File: config.mk
export PLATFORM = asap7
export DESIGN_NAME = voq_buffer
export DESIGN_NICKNAME = d
export VERILOG_FILES = /design/src/rtl/switch_pkg.sv /design/src/rtl/voq_ptr_ctrl.sv /design/src/rtl/voq_buffer.sv
export SDC_FILE = /design/constraint.sdc
export NUM_CORES = 1
export LEC_CHECK = 0
export BUFFER_PORTS_ARGS = -buffer_cell BUFx2_ASAP7_75t_R
export CAP_MARGIN = 15
export CORE_UTILIZATION = 60
export CORNER = TC
export DETAILED_ROUTE_END_ITERATION = 8
export PLACE_DENSITY = 0.79
export SETUP_SLACK_MARGIN = 10.0
export SLEW_MARGIN = 0
export SYNTH_ARGS = -nofsm -noshare
export SYNTH_HDL_FRONTEND = slang
export SYNTH_SLANG_ARGS = --single-unit
File: constraint.sdc
# times in ps, capacitances in fF
create_clock -name clk -period 690 [get_ports clk]
set_input_delay 69 -clock clk [delete_from_list [all_inputs] [get_ports clk]]
set_output_delay 69 -clock clk [all_outputs]
set_load 0.5 [all_outputs]
File: src/rtl/switch_pkg.sv
// Shared switch definitions: VOQ count, VOQ index and per-VOQ vector types.
package switch_pkg;

  localparam int NUM_VOQ   = 4;
  localparam int VOQ_IDX_W = 2;

  typedef logic [VOQ_IDX_W-1:0] voq_idx_t;
  typedef logic [NUM_VOQ-1:0]   voq_vec_t;

endpackage

File: src/rtl/voq_ptr_ctrl.sv
// Pointer and occupancy tracking for a single VOQ.
// push/pop arrive already qualified against full/empty by the caller.
module voq_ptr_ctrl #(
  parameter int DEPTH = 8,
  parameter int PTR_W = $clog2(DEPTH)
) (
  input  logic             clk,
  input  logic             reset,
  input  logic             push,
  input  logic             pop,
  output logic [PTR_W-1:0] wptr,
  output logic [PTR_W-1:0] rptr,
  output logic             empty,
  output logic             full
);

  localparam int CNT_W = PTR_W + 1;

  logic [PTR_W-1:0] wptr_d, wptr_q;
  logic [PTR_W-1:0] rptr_d, rptr_q;
  logic [CNT_W-1:0] cnt_d, cnt_q;
  logic             empty_d, empty_q;
  logic             full_d, full_q;

  // Next pointers/count; pointers wrap naturally at DEPTH (power of two).
  always_comb begin
    wptr_d = wptr_q;
    rptr_d = rptr_q;
    cnt_d  = cnt_q;
    if (push) wptr_d = wptr_q + PTR_W'(1);
    if (pop)  rptr_d = rptr_q + PTR_W'(1);
    case ({push, pop})
      2'b10:   cnt_d = cnt_q + CNT_W'(1);
      2'b01:   cnt_d = cnt_q - CNT_W'(1);
      default: cnt_d = cnt_q;
    endcase
    empty_d = (cnt_d == '0);
    full_d  = (cnt_d == CNT_W'(DEPTH));
  end

  // State registers; flags are registered so they track the post-edge count.
  always_ff @(posedge clk) begin
    if (reset) begin
      wptr_q  <= '0;
      rptr_q  <= '0;
      cnt_q   <= '0;
      empty_q <= 1'b1;
      full_q  <= 1'b0;
    end else begin
      wptr_q  <= wptr_d;
      rptr_q  <= rptr_d;
      cnt_q   <= cnt_d;
      empty_q <= empty_d;
      full_q  <= full_d;
    end
  end

  assign wptr  = wptr_q;
  assign rptr  = rptr_q;
  assign empty = empty_q;
  assign full  = full_q;

endmodule

File: src/rtl/voq_buffer.sv
// Ingress virtual output queue store: four per-egress descriptor FIFOs
// sharing one storage array addressed {voq, pointer}.
module voq_buffer
  import switch_pkg::*;
#(
  parameter int DESC_WIDTH = 8,
  parameter int VOQ_DEPTH  = 8
) (
  input  logic                  clk,
  input  logic                  reset,
  input  logic                  enq_valid,
  input  voq_idx_t              enq_voq,
  input  logic [DESC_WIDTH-1:0] enq_desc,
  output logic                  enq_drop,
  input  logic                  deq_req,
  input  voq_idx_t              deq_voq,
  output logic                  deq_valid,
  output logic [DESC_WIDTH-1:0] deq_desc,
  output voq_vec_t              voq_empty,
  output voq_vec_t              voq_full
);

  localparam int PTR_W  = $clog2(VOQ_DEPTH);
  localparam int ADDR_W = VOQ_IDX_W + PTR_W;
  localparam int MEM_N  = NUM_VOQ * VOQ_DEPTH;

  logic [DESC_WIDTH-1:0] mem_q [MEM_N];
  logic [PTR_W-1:0]      wptr [NUM_VOQ];
  logic [PTR_W-1:0]      rptr [NUM_VOQ];

  voq_vec_t              push, pop;
  logic                  enq_ok, deq_ok;
  logic [ADDR_W-1:0]     wr_addr, rd_addr;

  logic                  deq_valid_d, deq_valid_q;
  logic [DESC_WIDTH-1:0] deq_desc_d, deq_desc_q;
  logic                  enq_drop_d, enq_drop_q;

  // Accept decisions use the registered flags, so an empty VOQ never
  // bypasses a same-cycle enqueue and a full VOQ drops even while draining.
  always_comb begin
    enq_ok  = enq_valid && !voq_full[enq_voq];
    deq_ok  = deq_req && !voq_empty[deq_voq];
    push    = '0;
    pop     = '0;
    if (enq_ok) push[enq_voq] = 1'b1;
    if (deq_ok) pop[deq_voq]  = 1'b1;
    wr_addr = {enq_voq, wptr[enq_voq]};
    rd_addr = {deq_voq, rptr[deq_voq]};
  end

  for (genvar i = 0; i < NUM_VOQ; i++) begin : g_voq
    voq_ptr_ctrl #(
      .DEPTH (VOQ_DEPTH)
    ) u_ptr (
      .clk   (clk),
      .reset (reset),
      .push  (push[i]),
      .pop   (pop[i]),
      .wptr  (wptr[i]),
      .rptr  (rptr[i]),
      .empty (voq_empty[i]),
      .full  (voq_full[i])
    );
  end

  // Descriptor storage; contents are don't-care after reset.
  always_ff @(posedge clk) begin
    if (enq_ok && !reset) mem_q[wr_addr] <= enq_desc;
  end

  // Output next-state: deq_desc holds its last value when nothing is popped.
  always_comb begin
    deq_valid_d = deq_ok;
    deq_desc_d  = deq_desc_q;
    if (deq_ok) deq_desc_d = mem_q[rd_addr];
    enq_drop_d  = enq_valid && voq_full[enq_voq];
  end

  // Output registers.
  always_ff @(posedge clk) begin
    if (reset) begin
      deq_valid_q <= 1'b0;
      deq_desc_q  <= '0;
      enq_drop_q  <= 1'b0;
    end else begin
      deq_valid_q <= deq_valid_d;
      deq_desc_q  <= deq_desc_d;
      enq_drop_q  <= enq_drop_d;
    end
  end

  assign deq_valid = deq_valid_q;
  assign deq_desc  = deq_desc_q;
  assign enq_drop  = enq_drop_q;

endmodule

==> results of run 1 <==
==> critical path, cell delays in order, from the launching register on <==
cell	delay (ps)
DFFHQNx1	67
AND2x2	28
AO211x2	59
AND2x2	37
BUFx6f	37
AOI211x1	56
OR3x1	40
AO21x1	26
OA31x2	25
==> worst max-delay path by stage <==
stage / startpoint / slack (ps) / endpoint / cells after the start
2_1_floorplan: enq_voq[1] / 311 / g_voq[1].u_ptr.full / 11
3_3_place_gp: deq_voq[1] / 223 / deq_desc[4] / 9
3_5_place_dp: deq_voq[1] / 218 / deq_desc[2] / 9
4_1_cts: g_voq[0].u_ptr.rptr[0] / 281 / deq_desc[5] / 8
5_1_grt: g_voq[2].u_ptr.rptr[0] / 243 / deq_desc[7] / 8
6_report: g_voq[2].u_ptr.rptr[0] / 249 / deq_desc[7] / 8
==> state kept, by name, indices dropped and copies added (netlist names) <==
signal	flops
enq_drop	1
g_voq.u_ptr.cnt_q	16
mem_q	256
deq_desc	8
deq_valid	1
g_voq.u_ptr.full	4
g_voq.u_ptr.rptr	12
g_voq.u_ptr.empty	4
g_voq.u_ptr.wptr	12
==> cell usage after synthesis (17+ instances only) <==
cell and instances:
DFFHQNx1 314, OA21x2 68, OA211x2 19, BUFx2 81
OR3x1 46, AO21x1 332, INVx1 52, AND2x2 53
NOR2x1 272, XNOR2x2 17, AOI211x1 50, AOI21x1 42
NAND2x1 43, BUFx3 58, AND3x1 89
==> cell families after synthesis <==
family                   after synthesis  synth area share, %
flip-flops                           314                 40.7
buffers and inverters                216                 7.39
AO/OA/AOI/OAI                        579                 28.2
XOR/XNOR                              29                 2.07
adder cells (fa/ha/maj)                4                0.363
AND/OR/NAND/NOR                      536                 21.3
==> power groups by stage <==
stage | Clock [mW] | Combinational [mW] | Sequential, mW
floorplan | 0 | 0.218 | 0.707
finish | 0.463 | 0.236 | 0.699
detailed placement | 0 | 0.234 | 0.715
global route | 0.484 | 0.247 | 0.702
global placement | 0 | 0.232 | 0.715
CTS | 0.465 | 0.235 | 0.699
==> cell usage in the layout (no fill, tap or decap), types with 10 or more instances in the layout <==
cell and n:
AND2x2 53, AND3x1 89, AO21x1 332, AO221x1 16, AO32x1 10, AOI211x1 50
AOI21x1 42, BUFx2 43, BUFx8 36, DFFHQNx1 314, INVx1 52, NAND2x1 43
NOR2x1 272, OA211x2 19, OA21x2 68, OR3x1 46, XNOR2x2 17, XOR2x2 11
==> area by class of cell <==
cell class | count | share of cell area (%)
Tap cell | 142 | 1.81
Multi-Input combinational cell | 1148 | 51.1
Clock buffer | 66 | 4.33
Inverter | 54 | 1.05
Timing Repair Buffer | 41 | 1.41
Sequential cell | 314 | 40.1
Clock inverter | 2 | 0.185
==> per-layer routing <==
metal / global-route usage [%] / vias up / share of wire [%]
M6: 0 / 0 / 0
M1: - / 5586 / -
M3: 23.0 / 805 / 48
M5: 2.34 / 0 / 2.4
M7: 0 / - / 0
M4: 2.74 / 94 / 10
M2: 28.8 / 8022 / 39
==> metrics by stage <==
stage | std cells | hold slack, ps | setup slack [ps]
floorplan | 1678 | 61.8 | 311
global placement | 1699 | 64.4 | 223
detailed placement | 1699 | 64.2 | 218
CTS | 1767 | 8.17 | 281
global route | 1767 | 3.43 | 243
finish | 1767 | 13.1 | 249
==> impl_metrics.env, run 1 <==
export IMPL_finalSetupTns_ps=0
export IMPL_gp_congestion=0.607
export IMPL_drc_errors=0
export IMPL_antenna_left=0
export IMPL_ios=34
export IMPL_status="complete, no violations"
export IMPL_cts_tree="done"
export IMPL_clk_path_buf_depth=3
export IMPL_rows=71
export IMPL_finalInstanceArea_um2=228
export IMPL_relSlewSlack_pct=29.2
export IMPL_vias_per_cell=8.21
export IMPL_pwr_share_comb_pct=16.9
export IMPL_yosysTopAreaCell="DFFHQNx1"
export IMPL_startpoint_type="flip-flop"
export IMPL_drive_above_1_share_pct=19.8
export IMPL_hold_viol_final=0
export IMPL_fmax_mhz=2270
export IMPL_clkTransAtPathRegs_ps=16
export IMPL_cts_setup_buffers=0
export IMPL_clock_latency_ps=100
export IMPL_clkPwrFrac_pct=33.1
export IMPL_numCtsBuffers=39
export IMPL_grt_pass1_wl_um=6860
export IMPL_h_tree_depth=2
export IMPL_maxCapViolations=0
export IMPL_dr_total_vias=14500
export IMPL_coreArea_um2=371
export IMPL_min_delay_path_class="input pin to flip-flop"
export IMPL_antenna_cells=0
export IMPL_cts_sinks=314
export IMPL_internal_power_mw=1.04
export IMPL_place_area_um2=218
export IMPL_r2r_start="g_voq[2].u_ptr.rptr[0]"
export IMPL_syn_nets=1698
export IMPL_finalCoreUtilization_pct=61.6
export IMPL_yosysTopAreaCellShare_pct=40.7
export IMPL_fp_dieW_um=21.4
export IMPL_hpwl_um=2920
export IMPL_rr_worst_depth=8
export IMPL_worstHoldStart="enq_valid"
export IMPL_crit_type="flip-flop to flip-flop"
export IMPL_min_period_ps=441
export IMPL_power_mw=1.40
export IMPL_cts_hold_buf=0
export IMPL_worst_slew_pin_slew_ps=226
export IMPL_fin_worst_skew_ps=6.13
export IMPL_yosysWarningCount=1
export IMPL_first_pass_iters=4
export IMPL_r2r_end="deq_desc[7]"
export IMPL_synthArstFlopShare_pct=0
export IMPL_synthToLayoutAreaGrowth_pct=1.54
export IMPL_endpoint_kind="flip-flop"
export IMPL_ir_drop_mv=2.06
export IMPL_syn_inst=1678
export IMPL_syn_area_um2=225
export IMPL_fin_crit_sh_pct=64.0
export IMPL_grt_pass1_vias=12800
export IMPL_drv_slew=0
export IMPL_p_sw_mw=0.360
export IMPL_start_util_pct=60.7
export IMPL_grt_use_total_pct=11.7
export IMPL_ff2ff_setup_slack_ps=249
export IMPL_drt_iter0_markers=332
export IMPL_required_ps=781
export IMPL_nFillCells=1821
export IMPL_clockRootBuffer="BUFx4"
export IMPL_synth_seq_cells=314
export IMPL_synth_top_cells_by_area="DFFHQNx1 41%, AO21x1 13%, NOR2x1 11%"
export IMPL_dieArea_um2=456
export IMPL_rsz0062_at_grt="no"
export IMPL_powerDensity_mw_per_mm2=6120
export IMPL_yosysSeqAreaShare_pct=40.7
export IMPL_p_leak_nw=198
export IMPL_holdPathEnd="enq_drop"
export IMPL_dr_wl_m3_um=2130
export IMPL_synth_distinct_cells=43
export IMPL_grt_max_degree=64
export IMPL_seq_power_share_pct=50.0
export IMPL_wire_per_inst_um=2.51
export IMPL_worst_ep_arrival_time_ps=532
export IMPL_finalSetupViolCount=0
export IMPL_die_y_um=21.4
export IMPL_wirelength_m2_um=1750
export IMPL_port_buffers=33
export IMPL_syn_avg_cell_area_um2=0.134
export IMPL_wl_m4_um=451
export IMPL_ys_flop_type="DFFHQNx1"
export IMPL_postCtsResizedCells=0
export IMPL_seqCellArea_um2=91.6
export IMPL_worstPathMaxFanout=63
export IMPL_layout_nets=1618
export IMPL_min_delay_path_depth=2
export IMPL_netSwitchingFraction_pct=25.7
export IMPL_totalWireLength_um=4440
export IMPL_multi_input_comb_area_um2=117
export IMPL_grt_overflow=0
Power figures use the tool's default switching activity.
==> run 2: changes to the inputs <==
--- a/config.mk
+++ b/config.mk
@@ -5,6 +5,7 @@
 export SDC_FILE = /design/constraint.sdc
 export NUM_CORES = 1
 export LEC_CHECK = 0
+export ABC_AREA = 1
 export BUFFER_PORTS_ARGS = -buffer_cell BUFx2_ASAP7_75t_R
 export CAP_MARGIN = 15
 export CORE_UTILIZATION = 60
==> constraint.sdc (replaced) <==
# times in ps, capacitances in fF
create_clock -name clk -period 463 [get_ports clk]
set_input_delay 46.3 -clock clk [delete_from_list [all_inputs] [get_ports clk]]
set_output_delay 46.3 -clock clk [all_outputs]
set_load 0.5 [all_outputs]
==> run 2 against run 1 <==
Net effect: final cell count rose by 13%; critical path type unchanged; synthesized area rose by 6.2%; clock power rose by 32%.
==> impl_metrics.env, run 2 <==
export IMPL_syn_inst=1870
export IMPL_largest_register="mem_q"
export IMPL_rsz0062_at_grt="no"
export IMPL_grt_max_degree=49
export IMPL_syn_area_um2=239
export IMPL_clkTransAtPathRegs_ps=16
export IMPL_numCtsBuffers=39
export IMPL_antenna_left=0
export IMPL_crit_type="flip-flop to flip-flop"
export IMPL_p_leak_nw=219
export IMPL_synthArstFlopShare_pct=0
export IMPL_nFillCells=2004
export IMPL_layout_common_cells="346 x NOR2x1, 314 x DFFHQNx1, 262 x AO21x1"
export IMPL_ir_drop_mv=2.44
export IMPL_yosysSeqAreaShare_pct=38.3
export IMPL_clockRootBuffer="BUFx4"
export IMPL_worst_ep_arrival_time_ps=466
export IMPL_fp_dieW_um=22.0
export IMPL_layout_nets=1859
export IMPL_drive_above_1_share_pct=16.4
export IMPL_maxCapViolations=0
export IMPL_start_util_pct=60.9
export IMPL_status="complete, no violations"
export IMPL_ys_flop_type="DFFHQNx1"
export IMPL_grt_pass1_wl_um=7030
export IMPL_layout_commonest_cell="NOR2x1"
export IMPL_die_y_um=22.0
export IMPL_drt_iter0_markers=257
export IMPL_wire_per_inst_um=2.21
export IMPL_preCtsSetupSlack_ps=33.8
export IMPL_totalWireLength_um=4440
export IMPL_yosysTopAreaCell="DFFHQNx1"
export IMPL_dieArea_um2=482
export IMPL_required_ps=546
export IMPL_grt_overflow=0
export IMPL_drc_errors=0
export IMPL_finalSetupViolCount=0
export IMPL_cts_tree="done"
export IMPL_endpoint_kind="flip-flop"
export IMPL_finalSetupTns_ps=0
export IMPL_relSlewSlack_pct=50.8
export IMPL_h_tree_depth=2
export IMPL_first_pass_iters=4
export IMPL_antenna_cells=0
export IMPL_min_delay_path_class="input pin to flip-flop"
export IMPL_setup_ws_ps=79.6
export IMPL_startpoint_type="flip-flop"
export IMPL_hpwl_um=2970
export IMPL_reg_top3="mem_q x256, g_voq.u_ptr.cnt_q x16"
export IMPL_synthToLayoutAreaGrowth_pct=1.89
export IMPL_fin_worst_skew_ps=6.91
export IMPL_port_buffers=33
export IMPL_rows=73
export IMPL_vias_per_cell=7.50
export IMPL_yosysTopAreaCellShare_pct=38.3
export IMPL_synth_distinct_cells=37
export IMPL_powerDensity_mw_per_mm2=7850
export IMPL_synth_seq_cells=314
export IMPL_coreArea_um2=393
export IMPL_drv_slew=0
export IMPL_cts_sinks=314
export IMPL_grt_pass1_vias=13800
export IMPL_dr_total_vias=15000
export IMPL_fin_crit_sh_pct=82.8
export IMPL_gp_congestion=0.568
export IMPL_clock_latency_ps=98
export IMPL_min_period_ps=383
export IMPL_worstPathMaxFanout=8
export IMPL_largest_register_ffs=256
export IMPL_hold_viol_final=0
export IMPL_worst_slew_pin_slew_ps=157
export IMPL_ios=34
export IMPL_fmax_mhz=2610
export IMPL_synthTopCellsByCount="346 x NOR2x1, 314 x DFFHQNx1, 262 x AO21x1"
export IMPL_cts_setup_buffers=0
export IMPL_synth_most_common_cell="NOR2x1"
export IMPL_grt_use_total_pct=11.2
export IMPL_syn_nets=1890
export IMPL_clk_path_buf_depth=3
export IMPL_syn_avg_cell_area_um2=0.128
export IMPL_yosysWarningCount=1
export IMPL_synth_top_cells_by_area="DFFHQNx1 38%, NOR2x1 13%, AO21x1 9.6%"
## run 2: cell type report
class	instances	area (µm²)	area share (%)
well taps	146	4.26	1.75
repair buffers	62	5.31	2.18
flip-flops and latches	314	91.6	37.6
multi-input cells	1277	127	52.2
clock buffers	60	8.54	3.51
inverters	145	6.72	2.76
## run 2: cells by family (layout without fill, tap and decap cells)
kind of cell               count (synthesis)  count (layout)  share of synthesized area [%]
and+or+nand+nor                          680             680                           27.1
AOI/OAI and AO/OA                        585             585                           25.2
DFF                                      314             314                           38.3
buffers and inverters                    279             267                           8.50
xor gates and xnor gates                   8               8                          0.537
adders and majority gates                  4               4                          0.342
## run 2: timing repair
action	in CTS	in global routing
hold buffers	3	0
endpoints found under the hold margin	1	0
gates resized for setup	0	0
## run 2: critical path: stages (launching register included)
cell and delay, ps:
DFFHQNx1 64, NOR2x1 25, OAI21x1 34, NAND3x2 30, NOR2x1 34, NOR2x1 31, FAx1 32, XOR2x2 36
OAI21x1 11, OAI21x1 15, NAND2x1 20, NAND3x1 18, AOI21x1 15
## run 2: per-layer routing
metal	vias to the layer above	track usage [%]	routed length (µm)
M5	0	1.91	87
M3	716	22.9	2180
M6	0	0	0
M7	-	0	0
M1	5998	-	-
M2	8224	27.3	1770
M4	88	2.22	396
## run 2: stage by stage
step | hold WS, ps | util, % | area, µm² | instances | total power, mW
floorplan | 48.9 | - | 239 | 1870 | 1.29
global placement | 63.1 | 59.8 | 235 | 1941 | 1.32
detailed placement | 63.4 | 59.8 | 235 | 1941 | 1.32
CTS | 13.0 | 62.0 | 244 | 2004 | 1.92
global route | 10.8 | 62.0 | 244 | 2004 | 1.96
finish | 16.2 | 62.0 | 244 | 2004 | 1.91
## run 2: final timing paths
path / endpoint / slack (ps) / cells after the start / startpoint
hold / removal: mem_q[8][4] / 16 / 2 / enq_desc[4]
setup / recovery: g_voq[3].u_ptr.empty / 80 / 12 / g_voq[0].u_ptr.full
setup reg to reg: g_voq[3].u_ptr.empty / 80 / 12 / g_voq[0].u_ptr.full
hold reg to reg: g_voq[0].u_ptr.wptr[0] / 64 / 2 / g_voq[0].u_ptr.wptr[0]
## run 2: report_power, final
part / internal (mW) / switching [mW] / leakage, nW
registers: 0.923 / 0.0537 / 68.4
logic: 0.146 / 0.177 / 140
clock network: 0.337 / 0.276 / 11.1
total: 1.41 / 0.507 / 219
